<file path="src/rtl/fl_ticket_scheduler_if.sv">
// fl_ticket_scheduler_if: ticket issue and ticket reclaim handshakes between the
// scheduler (master) and the FL ticket splitter (slave).
interface fl_ticket_scheduler_if #(
    parameter int OUTPUT_COUNT = 2,
    parameter int TICKET_WIDTH = 4
);
    logic [TICKET_WIDTH-1:0]              ticket;
    logic                                 ticket_vld;
    logic                                 ticket_rq;
    logic [OUTPUT_COUNT*TICKET_WIDTH-1:0] ret_data;
    logic [OUTPUT_COUNT-1:0]              ret_vld;
    logic [OUTPUT_COUNT-1:0]              ret_rq;
    modport master (output ticket, ticket_vld, ret_rq, input ticket_rq, ret_data, ret_vld);
    modport slave  (input ticket, ticket_vld, ret_rq, output ticket_rq, ret_data, ret_vld);
endinterface

</file>
<file path="src/rtl/fl_ticket_scheduler.sv">
// fl_ticket_scheduler: owns the splitter's ticket pool, issuing free IDs in FIFO order
// and reclaiming returned IDs from the output ports with round-robin arbitration.
module fl_ticket_scheduler #(
    parameter int OUTPUT_COUNT = 2,
    parameter int TICKET_WIDTH = 4,
    parameter int TICKET_COUNT = 16
) (
    input  logic                    clk_i,
    input  logic                    rst_ni,
    input  logic                    en_i,
    fl_ticket_scheduler_if.master   bus,
    output logic [TICKET_WIDTH:0]   in_flight_o,
    output logic                    err_o
);
    localparam int OC = OUTPUT_COUNT;
    localparam int TW = TICKET_WIDTH;
    localparam int PW = OC > 1 ? $clog2(OC) : 1;
    localparam logic [TW:0] TC = (TW+1)'(TICKET_COUNT);

    typedef enum logic {INIT, RUN} state_e;

    state_e          state_q, state_d;
    logic [TW-1:0]   pool_q [2**TW];
    logic [TW-1:0]   head_q, head_d, tail_q, tail_d, wdata;
    logic [TW:0]     count_q, count_d, in_flight_q, in_flight_d;
    logic [PW-1:0]   gptr_q, gptr_d, grant;
    logic            err_q, err_d, run, full, has_grant, issue, reclaim, we;

    // Descending scan so the first valid port at or after the grant pointer wins
    always_comb begin
        has_grant = 1'b0;
        grant = gptr_q;
        for (int j = OC - 1; j >= 0; j--) begin
            if (bus.ret_vld[(int'(gptr_q) + j) % OC]) begin
                has_grant = 1'b1;
                grant = PW'((int'(gptr_q) + j) % OC);
            end
        end
    end

    always_comb begin
        run = state_q == RUN;
        full = count_q == TC;
        bus.ticket_vld = run && en_i && count_q != '0;
        bus.ticket = bus.ticket_vld ? pool_q[head_q] : '0;
        bus.ret_rq = (run && !full && has_grant) ? OC'(1) << grant : '0;
        issue = bus.ticket_vld && bus.ticket_rq;
        reclaim = |bus.ret_rq;
        // INIT fills slot k with ID k through the same tail write port used for reclaim
        we = !run || reclaim;
        wdata = run ? bus.ret_data[grant*TW +: TW] : tail_q;
        head_d = head_q + TW'(issue);
        tail_d = tail_q + TW'(we);
        count_d = count_q + (TW+1)'(we) - (TW+1)'(issue);
        in_flight_d = in_flight_q + (TW+1)'(issue) - (TW+1)'(reclaim);
        gptr_d = reclaim ? (grant == PW'(OC - 1) ? '0 : grant + PW'(1)) : gptr_q;
        err_d = err_q || (run && full && |bus.ret_vld);
        state_d = (!run && tail_q == TW'(TICKET_COUNT - 1)) ? RUN : state_q;
    end

    always_ff @(posedge clk_i or negedge rst_ni) begin
        if (!rst_ni) begin
            state_q <= INIT;
            head_q <= '0;
            tail_q <= '0;
            count_q <= '0;
            in_flight_q <= '0;
            gptr_q <= '0;
            err_q <= 1'b0;
        end else begin
            state_q <= state_d;
            head_q <= head_d;
            tail_q <= tail_d;
            count_q <= count_d;
            in_flight_q <= in_flight_d;
            gptr_q <= gptr_d;
            err_q <= err_d;
        end
    end

    always_ff @(posedge clk_i) begin
        if (we) pool_q[tail_q] <= wdata;
    end

    assign in_flight_o = in_flight_q;
    assign err_o = err_q;
endmodule

</file>
<file path="src/flat_wrapper.sv">
// flat-port wrapper written by rule: the top's interface ports become plain ports
module fl_ticket_scheduler_flat 
#(
    parameter int OUTPUT_COUNT = 2,
    parameter int TICKET_WIDTH = 4,
    parameter int TICKET_COUNT = 16
)
  (clk_i, rst_ni, en_i, in_flight_o, err_o, bus_ticket, bus_ticket_vld, bus_ret_rq, bus_ticket_rq, bus_ret_data, bus_ret_vld);
  fl_ticket_scheduler_if #(.OUTPUT_COUNT(OUTPUT_COUNT), .TICKET_WIDTH(TICKET_WIDTH)) bus_i ();
  input  logic clk_i;
  input  logic rst_ni;
  input  logic en_i;
  output logic [TICKET_WIDTH:0] in_flight_o;
  output logic err_o;
  output wire logic [$bits(bus_i.ticket)-1:0] bus_ticket;
  output wire logic [$bits(bus_i.ticket_vld)-1:0] bus_ticket_vld;
  output wire logic [$bits(bus_i.ret_rq)-1:0] bus_ret_rq;
  input wire logic [$bits(bus_i.ticket_rq)-1:0] bus_ticket_rq;
  input wire logic [$bits(bus_i.ret_data)-1:0] bus_ret_data;
  input wire logic [$bits(bus_i.ret_vld)-1:0] bus_ret_vld;
  assign bus_ticket = bus_i.ticket;
  assign bus_ticket_vld = bus_i.ticket_vld;
  assign bus_ret_rq = bus_i.ret_rq;
  assign bus_i.ticket_rq = bus_ticket_rq;
  assign bus_i.ret_data = bus_ret_data;
  assign bus_i.ret_vld = bus_ret_vld;
  fl_ticket_scheduler #(.OUTPUT_COUNT(OUTPUT_COUNT), .TICKET_WIDTH(TICKET_WIDTH), .TICKET_COUNT(TICKET_COUNT)) u_core (.clk_i(clk_i), .rst_ni(rst_ni), .en_i(en_i), .bus(bus_i), .in_flight_o(in_flight_o), .err_o(err_o));
endmodule
</file>
<file path="config.mk">
export PLATFORM = asap7
export DESIGN_NAME = fl_ticket_scheduler_flat
export DESIGN_NICKNAME = d
export VERILOG_FILES = /design/src/rtl/fl_ticket_scheduler_if.sv /design/src/rtl/fl_ticket_scheduler.sv /design/src/flat_wrapper.sv
export SDC_FILE = /design/constraint.sdc
export NUM_CORES = 1
export LEC_CHECK = 0
export BUFFER_PORTS_ARGS = -buffer_cell BUFx4_ASAP7_75t_R
export CAP_MARGIN = 10
export CELL_PAD_IN_SITES_DETAIL_PLACEMENT = 0
export CELL_PAD_IN_SITES_GLOBAL_PLACEMENT = 1
export CORE_ASPECT_RATIO = 0.7
export CORE_UTILIZATION = 49
export CORNER = BC
export CTS_CLUSTER_DIAMETER = 25
export DETAILED_ROUTE_END_ITERATION = 10
export PLACE_DENSITY_LB_ADDON = 0.1
export SLEW_MARGIN = 0
export SYNTH_ARGS = -nofsm -noshare
export SYNTH_HDL_FRONTEND = slang
export SYNTH_SLANG_ARGS = --single-unit
</file>
<file path="constraint.sdc">
# times in ps, capacitances in fF
create_clock -name clk_i -period 309 [get_ports clk_i]
set_clock_uncertainty 5 [all_clocks]
set_input_delay 30.9 -clock clk_i [delete_from_list [all_inputs] [get_ports clk_i]]
set_output_delay 30.9 -clock clk_i [all_outputs]
set_load 1 [all_outputs]
</file>
==> flow_summary_export.csv, run 1 <==
group,metric,value,unit
place,port_buffers,26,
drt,drt-m2-wl,610,um
layout,layout-drive-gt1-share,0.375,
floorplan,num_io_pins,27,
place,post-place-cells,592,
worst_setup_path,critPathLaunch,"u_core.head_q[0]",
layout,design_area,72.2,um2
worst_setup_path,cp-start-kind,"flop",
flow_run,cap_violations,0,
logic_synthesis,ys_ff_latch,85,
cts,cts_buffers,9,
logic_synthesis,syn_avg_cell_area,0.131,um2
timing,finalSetupViolations,0,
logic_synthesis,synth_cell_type_count,33,
worst_setup_path,cp_max_fo,30,
layout,postLayoutCoreUtil,0.551,
logic_synthesis,ys.flop_type,"DFFHQNx1",
drt,drt_first_pass_iters,4,
drt,wl_m3,542,um
worst_setup_path,rrSetupSlack,17,ps
drt,drt_iter0_drc,101,
power,p_per_area,36700,nW/um2
drt,vias_per_cell,7.09,
drt,drt-wirelength-per-cell,2.06,um
timing,rsz0062_at_grt,"false",
cts,cts.clk_slew.worst_paths,23,ps
outcome,outcome,"finished, final reports clean",
grt,grt_max_degree,31,
timing,tightestPinTransition,102,ps
logic_synthesis,netlist_area,66.4,um2
cts,tritoncts,"built",
drt,vias,4351,
drt,dr_wl_m4,82,um
floorplan,initial_core_util,0.506,
logic_synthesis,async_flop_share,0.247,
layout,fillers,708,
worst_hold_path,worst_hold_path_type,"in -> async",
grt,grt_pass1_vias,3996,
worst_setup_path,worstRegToRegCells,10,
drt,ant_nets,0,
place,dp_hpwl,892,um
worst_setup_path,worstReg2RegEnd,"u_core.count_q[3]",
timing,min_period,296,ps
layout,area_growth,8.83,%
timing,max_freq,3.37,GHz
layout,layout.nets,555,
place,place_area,69.0,um2
logic_synthesis,synth_xor_area_frac,0.0417,
worst_setup_path,critPathKind,"reg -> out",
drt,drc_errors,0,
logic_synthesis,seq_area_frac_synth,0.401,
floorplan,die_h,11.7,um
logic_synthesis,synthAdderAreaFrac,0.0101,
timing,slew_violations,0,
power,power,2.65,mW
worst_setup_path,reg2reg_from,"u_core.count_q[3]",
cts,cts_sinks,85,
worst_setup_path,crit_path_end_kind,"output pin",
cts,cts_buffer_depth,2,
drt,routed_wl,1260,um
layout,n_antenna_cell,0,
timing,final.setup.tns,0,ps
worst_setup_path,cp.required,273,ps
timing,period_share,0.959,
power,power_leakage,43.3,nW
logic_synthesis,synth-simple-area-share,0.237,
floorplan,rows,35,
grt,grt_overflow,0,
logic_synthesis,yosysWarnings,1,
cts,insertion_delay,50,ps
worst_setup_path,worstPathArrival,260,ps
grt,grt_pass1_wl,2000,um
layout,final-instance-count-excl-fill,614,
grt,grt_usage,0.0853,
cts,htreeDepth,3,
timing,hold_violations,0,
timing,maxSlewHeadroom,0.682,
logic_synthesis,postSynthCellCount,506,
floorplan,die_w,15.9,um
power,peakVddDrop,7130,uV
place,place_congestion,0.549,
cts,clockRootBuffer,"BUFx4",
logic_synthesis,synth_comb_area_leader,"simple AND/OR/NAND/NOR gates",
floorplan,coreArea,131,um2
floorplan,dieArea,187,um2
logic_synthesis,synth-compound-area-share,0.217,
[sequential cells by signal (all words and copies together), names as in the netlist]
signal,cells
u_core.pool_q,64
u_core.count_q,5
u_core.in_flight_o,5
u_core.head_q,4
u_core.tail_q,4
u_core.err_o,1
u_core.gptr_q,1
u_core.run,1
[worst max path at each step]
stage / end / slack (ps)
after floorplan: u_core.count_q[3] / 19
after global placement: u_core.count_q[3] / 26
after detailed placement: u_core.count_q[3] / 20
after CTS: bus_ticket[1] / 0.8
after global routing: bus_ticket[2] / 5
final: bus_ticket[0] / 13
[routing by layer]
metal,up-vias,part of all wire,global-route usage
M1,1714,-,-
M2,2397,0.48,0.231
M3,208,0.43,0.146
M4,32,0.065,0.0233
M5,0,0.022,0.0193
M6,0,0,0
M7,-,0,0
[final cells by class]
type                       count  area (um2)  area share
sequential                    85        26.6       0.369
clock inverter                 5       0.933      0.0129
clock buffer                  11        1.79      0.0248
multi-input combinational    331        33.6       0.465
inverter                      48        2.13      0.0295
tap                           70        2.04      0.0283
timing repair buffer          43        4.17      0.0577
tie                           21       0.919      0.0127
[cell usage in the layout, fill, tap and decap left out, types with 2 or more instances in the layout]
| cell type | instances |
|---|---|
| OR4x1 | 20 |
| AO21x1 | 18 |
| DFFHQNx1 | 64 |
| TIEHIx1 | 21 |
| NOR2x1 | 5 |
| OR3x1 | 8 |
| OR2x2 | 5 |
| OAI21x1 | 7 |
| AND2x2 | 12 |
| INVx2 | 2 |
| BUFx4 | 35 |
| NAND2x1 | 104 |
| OA211x2 | 23 |
| OA22x2 | 4 |
| BUFx24 | 2 |
| OA21x2 | 72 |
| AO21x2 | 9 |
| CKINVDCx5p33 | 2 |
| FAx1 | 2 |
| XNOR2x2 | 14 |
| AND3x1 | 9 |
| XNOR2x1 | 2 |
| BUFx3 | 14 |
| AOI211x1 | 2 |
| DFFASRHQNx1 | 21 |
| MAJx2 | 2 |
| BUFx2 | 2 |
| INVx1 | 46 |
| AND4x1 | 8 |
[timing repair]
item | CTS | global route
gates resized for setup | 0 | 1
hold buffers | 2 | 0
setup buffers | 0 | 4
endpoints found under the hold margin | 21 | 0
setup endpoints to repair | 0 | 4
[cell usage after synthesis (4+ instances only)]
cell type / number / area [um2]
AND2x2: 12 / 1.05
AND3x1: 9 / 0.787
AND4x1: 8 / 0.816
AO21x1: 18 / 1.57
AO21x2: 9 / 0.919
BUFx2: 26 / 1.90
BUFx3: 4 / 0.350
BUFx6f: 10 / 1.46
DFFASRHQNx1: 21 / 7.96
DFFHQNx1: 64 / 18.7
INVx1: 47 / 2.06
NAND2x1: 104 / 9.10
NOR2x1: 5 / 0.437
OA211x2: 23 / 2.68
OA21x2: 72 / 7.35
OA22x2: 4 / 0.583
OAI21x1: 7 / 0.816
OR2x2: 5 / 0.437
OR3x1: 8 / 0.700
OR4x1: 20 / 2.04
XNOR2x2: 14 / 2.25
[power by group]
part / leakage, nW / internal, mW / switching [mW]
registers: 11.9 / 0.799 / 0.224
logic: 29.3 / 0.745 / 0.542
clock network: 2.01 / 0.169 / 0.170
total: 43.3 / 1.71 / 0.937
[through the flow]
step	hold slack, ps	setup slack (ps)
floorplan	9.00	19.5
global placement	32.1	25.6
detailed placement	32.6	20.3
CTS	8.19	0.840
global route	6.25	4.51
finish	7.44	12.6
[kinds of logic (layout without fill, tap and decap cells)]
kind of cell | after synthesis | in the layout
buf+inv | 89 | 107
other cells | 1 | 21
compound gates | 136 | 136
flops | 85 | 85
fa+ha+maj | 4 | 4
xor+xnor | 17 | 17
simple gates | 174 | 174
[critical path: stages (launching register included)]
cell and delay, ps:
DFFASRHQNx1 57, BUFx6f 24, NAND2x1 9, OA211x2 30, OA21x2 18, OR4x1 25, AND3x1 15, BUFx4 18
Note: power is estimated with default switching activity, not from simulation.
==> inputs of run 2 (changes only) <==
--- a/config.mk
+++ b/config.mk
@@ -7,2 +7,3 @@
 export LEC_CHECK = 0
+export ABC_AREA = 1
 export BUFFER_PORTS_ARGS = -buffer_cell BUFx4_ASAP7_75t_R
@@ -12,3 +13,3 @@
 export CORE_ASPECT_RATIO = 0.7
-export CORE_UTILIZATION = 49
+export CORE_UTILIZATION = 50
 export CORNER = BC
--- a/constraint.sdc
+++ b/constraint.sdc
@@ -5,2 +5,2 @@
 set_output_delay 30.9 -clock clk_i [all_outputs]
-set_load 1 [all_outputs]
+set_load 5 [all_outputs]
==> flow_summary_export.csv, run 2 <==
group,metric,value,unit
outcome,outcome,"finished, final reports clean",
drt,vias_per_cell,6.82,
drt,ant_nets,0,
cts,cts.clk_slew.worst_paths,20,ps
layout,layout-drive-gt1-share,0.210,
logic_synthesis,async_flop_share,0.247,
layout,layout.nets,596,
worst_setup_path,crit_path_end_kind,"output pin",
worst_setup_path,crit_top_cell,"AO21x1",
timing,setup_ws,10.1,ps
logic_synthesis,ys_ff_latch,85,
logic_synthesis,synth_top_area_frac,0.266,
timing,hold_violations,0,
logic_synthesis,netlist_top_cells_count,"OAI21x1, INVx1, AO21x1, DFFHQNx1, NAND2x1",
timing,max_freq,3.35,GHz
timing,tightestPinTransition,127,ps
grt,grt_pass1_wl,2140,um
worst_setup_path,cp.required,273,ps
logic_synthesis,seq_area_frac_synth,0.380,
timing,slew_violations,0,
cts,cts_hold_buf,2,
logic_synthesis,yosysTopAreaCell,"DFFHQNx1",
worst_setup_path,path_buf_inv,3,
power,power,2.78,mW
worst_hold_path,worst_hold_path_type,"in -> reg",
grt,grt_max_degree,34,
logic_synthesis,yosysWarnings,1,
power,pwr-share-comb,0.566,
place,dp_hpwl,954,um
power,clkPwrFrac,0.103,
drt,drt_iter0_drc,64,
power,p_int,1.55,mW
place,port_buffers,26,
power,power_leakage,41.7,nW
floorplan,die_h,11.9,um
power,p_per_area,36200,nW/um2
cts,cts_sinks,85,
cts,cts_resized,0,
worst_setup_path,cp_max_fo,17,
layout,final_common_cell,"OAI21x1",
worst_setup_path,critPathKind,"reg -> out",
layout,final_cell_mix,"OAI21x1, INVx1, AO21x1, DFFHQNx1, BUFx4",
grt,grt_overflow,0,
worst_setup_path,crit_family,"buffers and inverters",
grt,grt_pass1_vias,4205,
layout,largest_register,"u_core.pool_q",
logic_synthesis,ys.flop_type,"DFFHQNx1",
timing,min_period,299,ps
logic_synthesis,synth_cell_type_count,32,
place,place_congestion,0.573,
cts,clockRootBuffer,"BUFx4",
cts,cts_buffers,9,
timing,maxSlewHeadroom,0.602,
drt,drt_first_pass_iters,2,
layout,largest_reg_flops,64,
floorplan,coreArea,137,um2
drt,vias,4481,
floorplan,num_io_pins,27,
flow_run,cap_violations,0,
logic_synthesis,netlist_area,70.1,um2
timing,period_share,0.967,
layout,n_antenna_cell,0,
logic_synthesis,postSynthCellCount,533,
drt,drt-wirelength-per-cell,2.00,um
logic_synthesis,syn_avg_cell_area,0.131,um2
worst_setup_path,slowest_stage,"DFFASRHQNx1",
worst_setup_path,cp-start-kind,"flop",
layout,area_growth,9.42,%
worst_setup_path,max_stage_delay,45,ps
layout,multi_input_area,36.8,um2
floorplan,die_w,16.2,um
worst_setup_path,worstPathArrival,263,ps
drt,routed_wl,1310,um
logic_synthesis,synth.most_common_cell,"OAI21x1",
layout,regArea,26.6,um2
floorplan,rows,36,
floorplan,dieArea,192,um2
power,netSwitchingFraction,0.442,
cts,htreeDepth,3,
timing,final.setup.tns,0,ps
timing,finalSetupViolations,0,
timing,rsz0062_at_grt,"false",
cts,cts_buffer_depth,2,
floorplan,initial_core_util,0.512,
power,switchingPower,1.23,mW
power,seq_power_share,0.330,
layout,fillers,756,
logic_synthesis,yosys-top-cells-area,"DFFHQNx1, OAI21x1, DFFASRHQNx1, AO21x1, INVx1",
cts,insertion_delay,49,ps
worst_setup_path,crit_chain,"INVx1, BUFx6f, AO21x1, AO21x1, NAND2x1, OAI21x1, AOI21x1, BUFx4",
place,dp_slack,30.8,ps
power,peakVddDrop,8350,uV
drt,drc_errors,0,
grt,grt_usage,0.0892,
cts,postCtsSetupRepairBufs,0,
cts,tritoncts,"built",
run 2: cell types whose count changed in the layout (fill, tap and decap cells not counted), moves of 14 or more:
| cell | previous run | this run |
|---|---|---|
| OAI21x1 | 7 | 130 |
| NAND2x1 | 104 | 24 |
| OA21x2 | 72 | 8 |
| AO21x1 | 18 | 70 |
| INVx1 | 46 | 87 |
| OA211x2 | 23 | 0 |
| OR4x1 | 20 | 0 |
| AOI21x1 | 0 | 16 |
| XOR2x2 | 0 | 15 |
| NOR2x1 | 5 | 19 |
run 2: final timing paths:
path	startpoint	end	slack, ps	cells past startpoint
worst max-delay path	u_core.head_q[0]	bus_ticket[2]	10	8
worst min-delay path	bus_ret_vld[1]	u_core.err_o	6	3
worst max register to register	u_core.count_q[3]	u_core.count_q[4]	27	11
worst min register to register	u_core.err_o	u_core.err_o	33	1
max in group asynchronous	rst_ni	u_core.tail_q[3]	270	3
min in group asynchronous	rst_ni	u_core.in_flight_o[3]	10	3
run 2: power by group through the flow:
stage	Clock, mW	Sequential (mW)	Combinational [mW]
floorplan	0	0.916	1.41
global placement	0	0.935	1.57
detailed placement	0	0.937	1.58
CTS	0.290	0.919	1.58
global route	0.301	0.931	1.65
finish	0.286	0.918	1.57
run 2: through the flow:
stage / instances / util / cell area (um2) / hold slack (ps)
floorplan: 553 / - / 71.0 / 9.00
global placement: 639 / 0.545 / 74.7 / 32.3
finish: 657 / 0.560 / 76.7 / 6.05
detailed placement: 639 / 0.545 / 74.7 / 32.5
global route: 657 / 0.560 / 76.7 / 4.00
CTS: 657 / 0.560 / 76.7 / 4.62
run 2: cells by family (layout without fill, tap and decap cells):
| kind of cell | after synthesis | count (layout) | synth area share |
|---|---|---|---|
| compound gates | 230 | 230 | 0.354 |
| fa+ha+maj | 3 | 3 | 0.00770 |
| simple gates | 81 | 81 | 0.127 |
| xor+xnor | 16 | 16 | 0.0366 |
| flops | 85 | 85 | 0.380 |
| other cells | 1 | 21 | 0.000624 |
| buf+inv | 117 | 149 | 0.0938 |
run 2: worst register-to-register path: stages, from the launching register on:
cell,delay [ps]
DFFASRHQNx1,56
NAND2x1,27
NOR2x1,17
AOI21x1,21
NAND2x2,10
XOR2x2,23
NAND2x1,12
FAx1,27
NAND2x1,22
NOR2x1,9
AO21x1,18
XOR2x2,23
run 2: cell type report:
type / instances / area share
tie: 21 / 0.0120
multi-input combinational: 330 / 0.480
sequential: 85 / 0.347
tap: 72 / 0.0274
inverter: 89 / 0.0523
clock buffer: 10 / 0.0177
clock inverter: 6 / 0.00684
timing repair buffer: 44 / 0.0563
run 2: metal layers:
metal  global-route usage  vias up  routed length (um)
M7                      0        -                   0
M6                      0        0                   0
M5                 0.0168        0                  31
M4                 0.0232       33                  83
M3                  0.171      155                 613
M2                  0.223     2499                 586
M1                      -     1794                   -
==> inputs of run 3 (changes only) <==
RECOVER_POWER = 25   (was unset)
==> flow_summary_export.csv, run 3 (synthesis results as in run 2) <==
group,metric,value,unit
place,place_congestion,0.573,
grt,grt_overflow,0,
outcome,outcome,"finished, final reports clean",
floorplan,coreArea,137,um2
drt,drt-wirelength-per-cell,2.00,um
timing,finalSetupViolations,0,
worst_setup_path,cp-start-kind,"flop",
cts,tritoncts,"built",
layout,area_growth,9.34,%
drt,drt_first_pass_iters,2,
worst_setup_path,max_stage_delay,45,ps
worst_setup_path,cp_max_fo,17,
cts,cts_sinks,85,
grt,grt_pass1_vias,4205,
layout,layout-drive-gt1-share,0.209,
layout,layout.nets,596,
floorplan,die_w,16.2,um
drt,drc_errors,0,
cts,postCtsSetupRepairBufs,0,
floorplan,num_io_pins,27,
flow_run,cap_violations,0,
timing,hold_violations,0,
timing,min_period,299,ps
drt,drt_iter0_drc,62,
layout,design_area,76.6,um2
cts,cts_buffers,9,
floorplan,rows,36,
floorplan,dieArea,192,um2
cts,insertion_delay,49,ps
layout,final_cell_mix,"OAI21x1, INVx1, AO21x1, DFFHQNx1, BUFx4",
worst_setup_path,crit_top_cell,"AO21x1",
worst_setup_path,cp.required,273,ps
drt,vias_per_cell,6.81,
floorplan,initial_core_util,0.512,
layout,largest_reg_flops,64,
grt,grt_pass1_wl,2140,um
power,p_per_area,36200,nW/um2
drt,vias,4471,
worst_setup_path,crit_chain,"INVx1, BUFx6f, AO21x1, AO21x1, NAND2x1, OAI21x1, AOI21x1, BUFx4",
cts,htreeDepth,3,
worst_hold_path,worst_hold_path_type,"in -> reg",
cts,cts_resized,0,
worst_setup_path,slowest_stage,"DFFASRHQNx1",
cts,clockRootBuffer,"BUFx4",
floorplan,die_h,11.9,um
power,power_leakage,41.6,nW
timing,tightestPinTransition,127,ps
place,dp_hpwl,954,um
power,peakVddDrop,8340,uV
layout,n_antenna_cell,0,
layout,final_common_cell,"OAI21x1",
drt,routed_wl,1310,um
grt,grt_max_degree,34,
cts,cts_buffer_depth,2,
worst_setup_path,crit_path_end_kind,"output pin",
place,port_buffers,26,
worst_setup_path,worstPathArrival,263,ps
timing,final.setup.tns,0,ps
worst_setup_path,critPathKind,"reg -> out",
layout,largest_register,"u_core.pool_q",
timing,slew_violations,0,
timing,max_freq,3.35,GHz
drt,ant_nets,0,
place,place_area,74.7,um2
timing,period_share,0.967,
timing,maxSlewHeadroom,0.602,
grt,grt_usage,0.0892,
cts,cts.clk_slew.worst_paths,20,ps
timing,rsz0062_at_grt,"false",
[run 3: power breakdown]
part           total [mW]  switching (mW)  internal, mW
combinational        1.57           0.923         0.649
clock               0.286           0.161         0.125
sequential          0.918           0.143         0.774
[run 3: timing repair]
item / 4_1_cts / 5_1_grt
hold buffers: 2 / 0
endpoints found under the setup margin: 0 / 0
endpoints found under the hold margin: 21 / 0
[run 3: per-stage QoR]
| stage | utilization | cells | hold WS (ps) | worst slack [ps] | total power [mW] |
|---|---|---|---|---|---|
| 6_report | 0.559 | 657 | 3.93 | 10.1 | 2.78 |
| 5_1_grt | 0.559 | 657 | 2.02 | 1.89 | 2.88 |
| 4_1_cts | 0.560 | 657 | 4.62 | 13.3 | 2.79 |
| 3_5_place_dp | 0.545 | 639 | 32.5 | 30.8 | 2.51 |
| 3_3_place_gp | 0.545 | 639 | 32.3 | 34.4 | 2.50 |
| 2_1_floorplan | - | 553 | 9.00 | 15.4 | 2.33 |
[run 3: worst paths after layout]
| path | cells after the start | slack [ps] | from | end |
|---|---|---|---|---|
| worst max register to register | 10 | 26 | u_core.count_q[3] | u_core.count_q[4] |
| worst min-delay path | 3 | 4 | bus_ret_vld[1] | u_core.err_o |
| worst min register to register | 1 | 33 | u_core.err_o | u_core.err_o |
| min in group asynchronous | 3 | 10 | rst_ni | u_core.in_flight_o[3] |
| max in group asynchronous | 3 | 270 | rst_ni | u_core.tail_q[3] |
| worst max-delay path | 8 | 10 | u_core.head_q[0] | bus_ticket[2] |
[run 3: cell type report]
cell class | instances | area, um2
Clock inverter | 6 | 0.525
Tap cell | 72 | 2.10
Multi-Input combinational cell | 330 | 36.8
Fill cell | 757 | 60.4
Sequential cell | 85 | 26.6
Inverter | 89 | 4.01
Timing Repair Buffer | 44 | 4.32
Clock buffer | 10 | 1.36
Tie cell | 21 | 0.919
[run 3: worst max-delay path: cells and delay by family (launching register included)]
kind | cells | cell delay, ps
buffers and inverters | 3 | 87
AO/OA/AOI/OAI | 4 | 57
flip-flops | 1 | 45
AND/OR/NAND/NOR | 1 | 14
[run 3: metal layers]
layer	track usage	vias up	routed length, um
M7	0	-	0
M6	0	0	0
M5	0.0168	0	31
M4	0.0232	33	83
M3	0.171	155	613
M2	0.223	2489	586
M1	-	1794	-
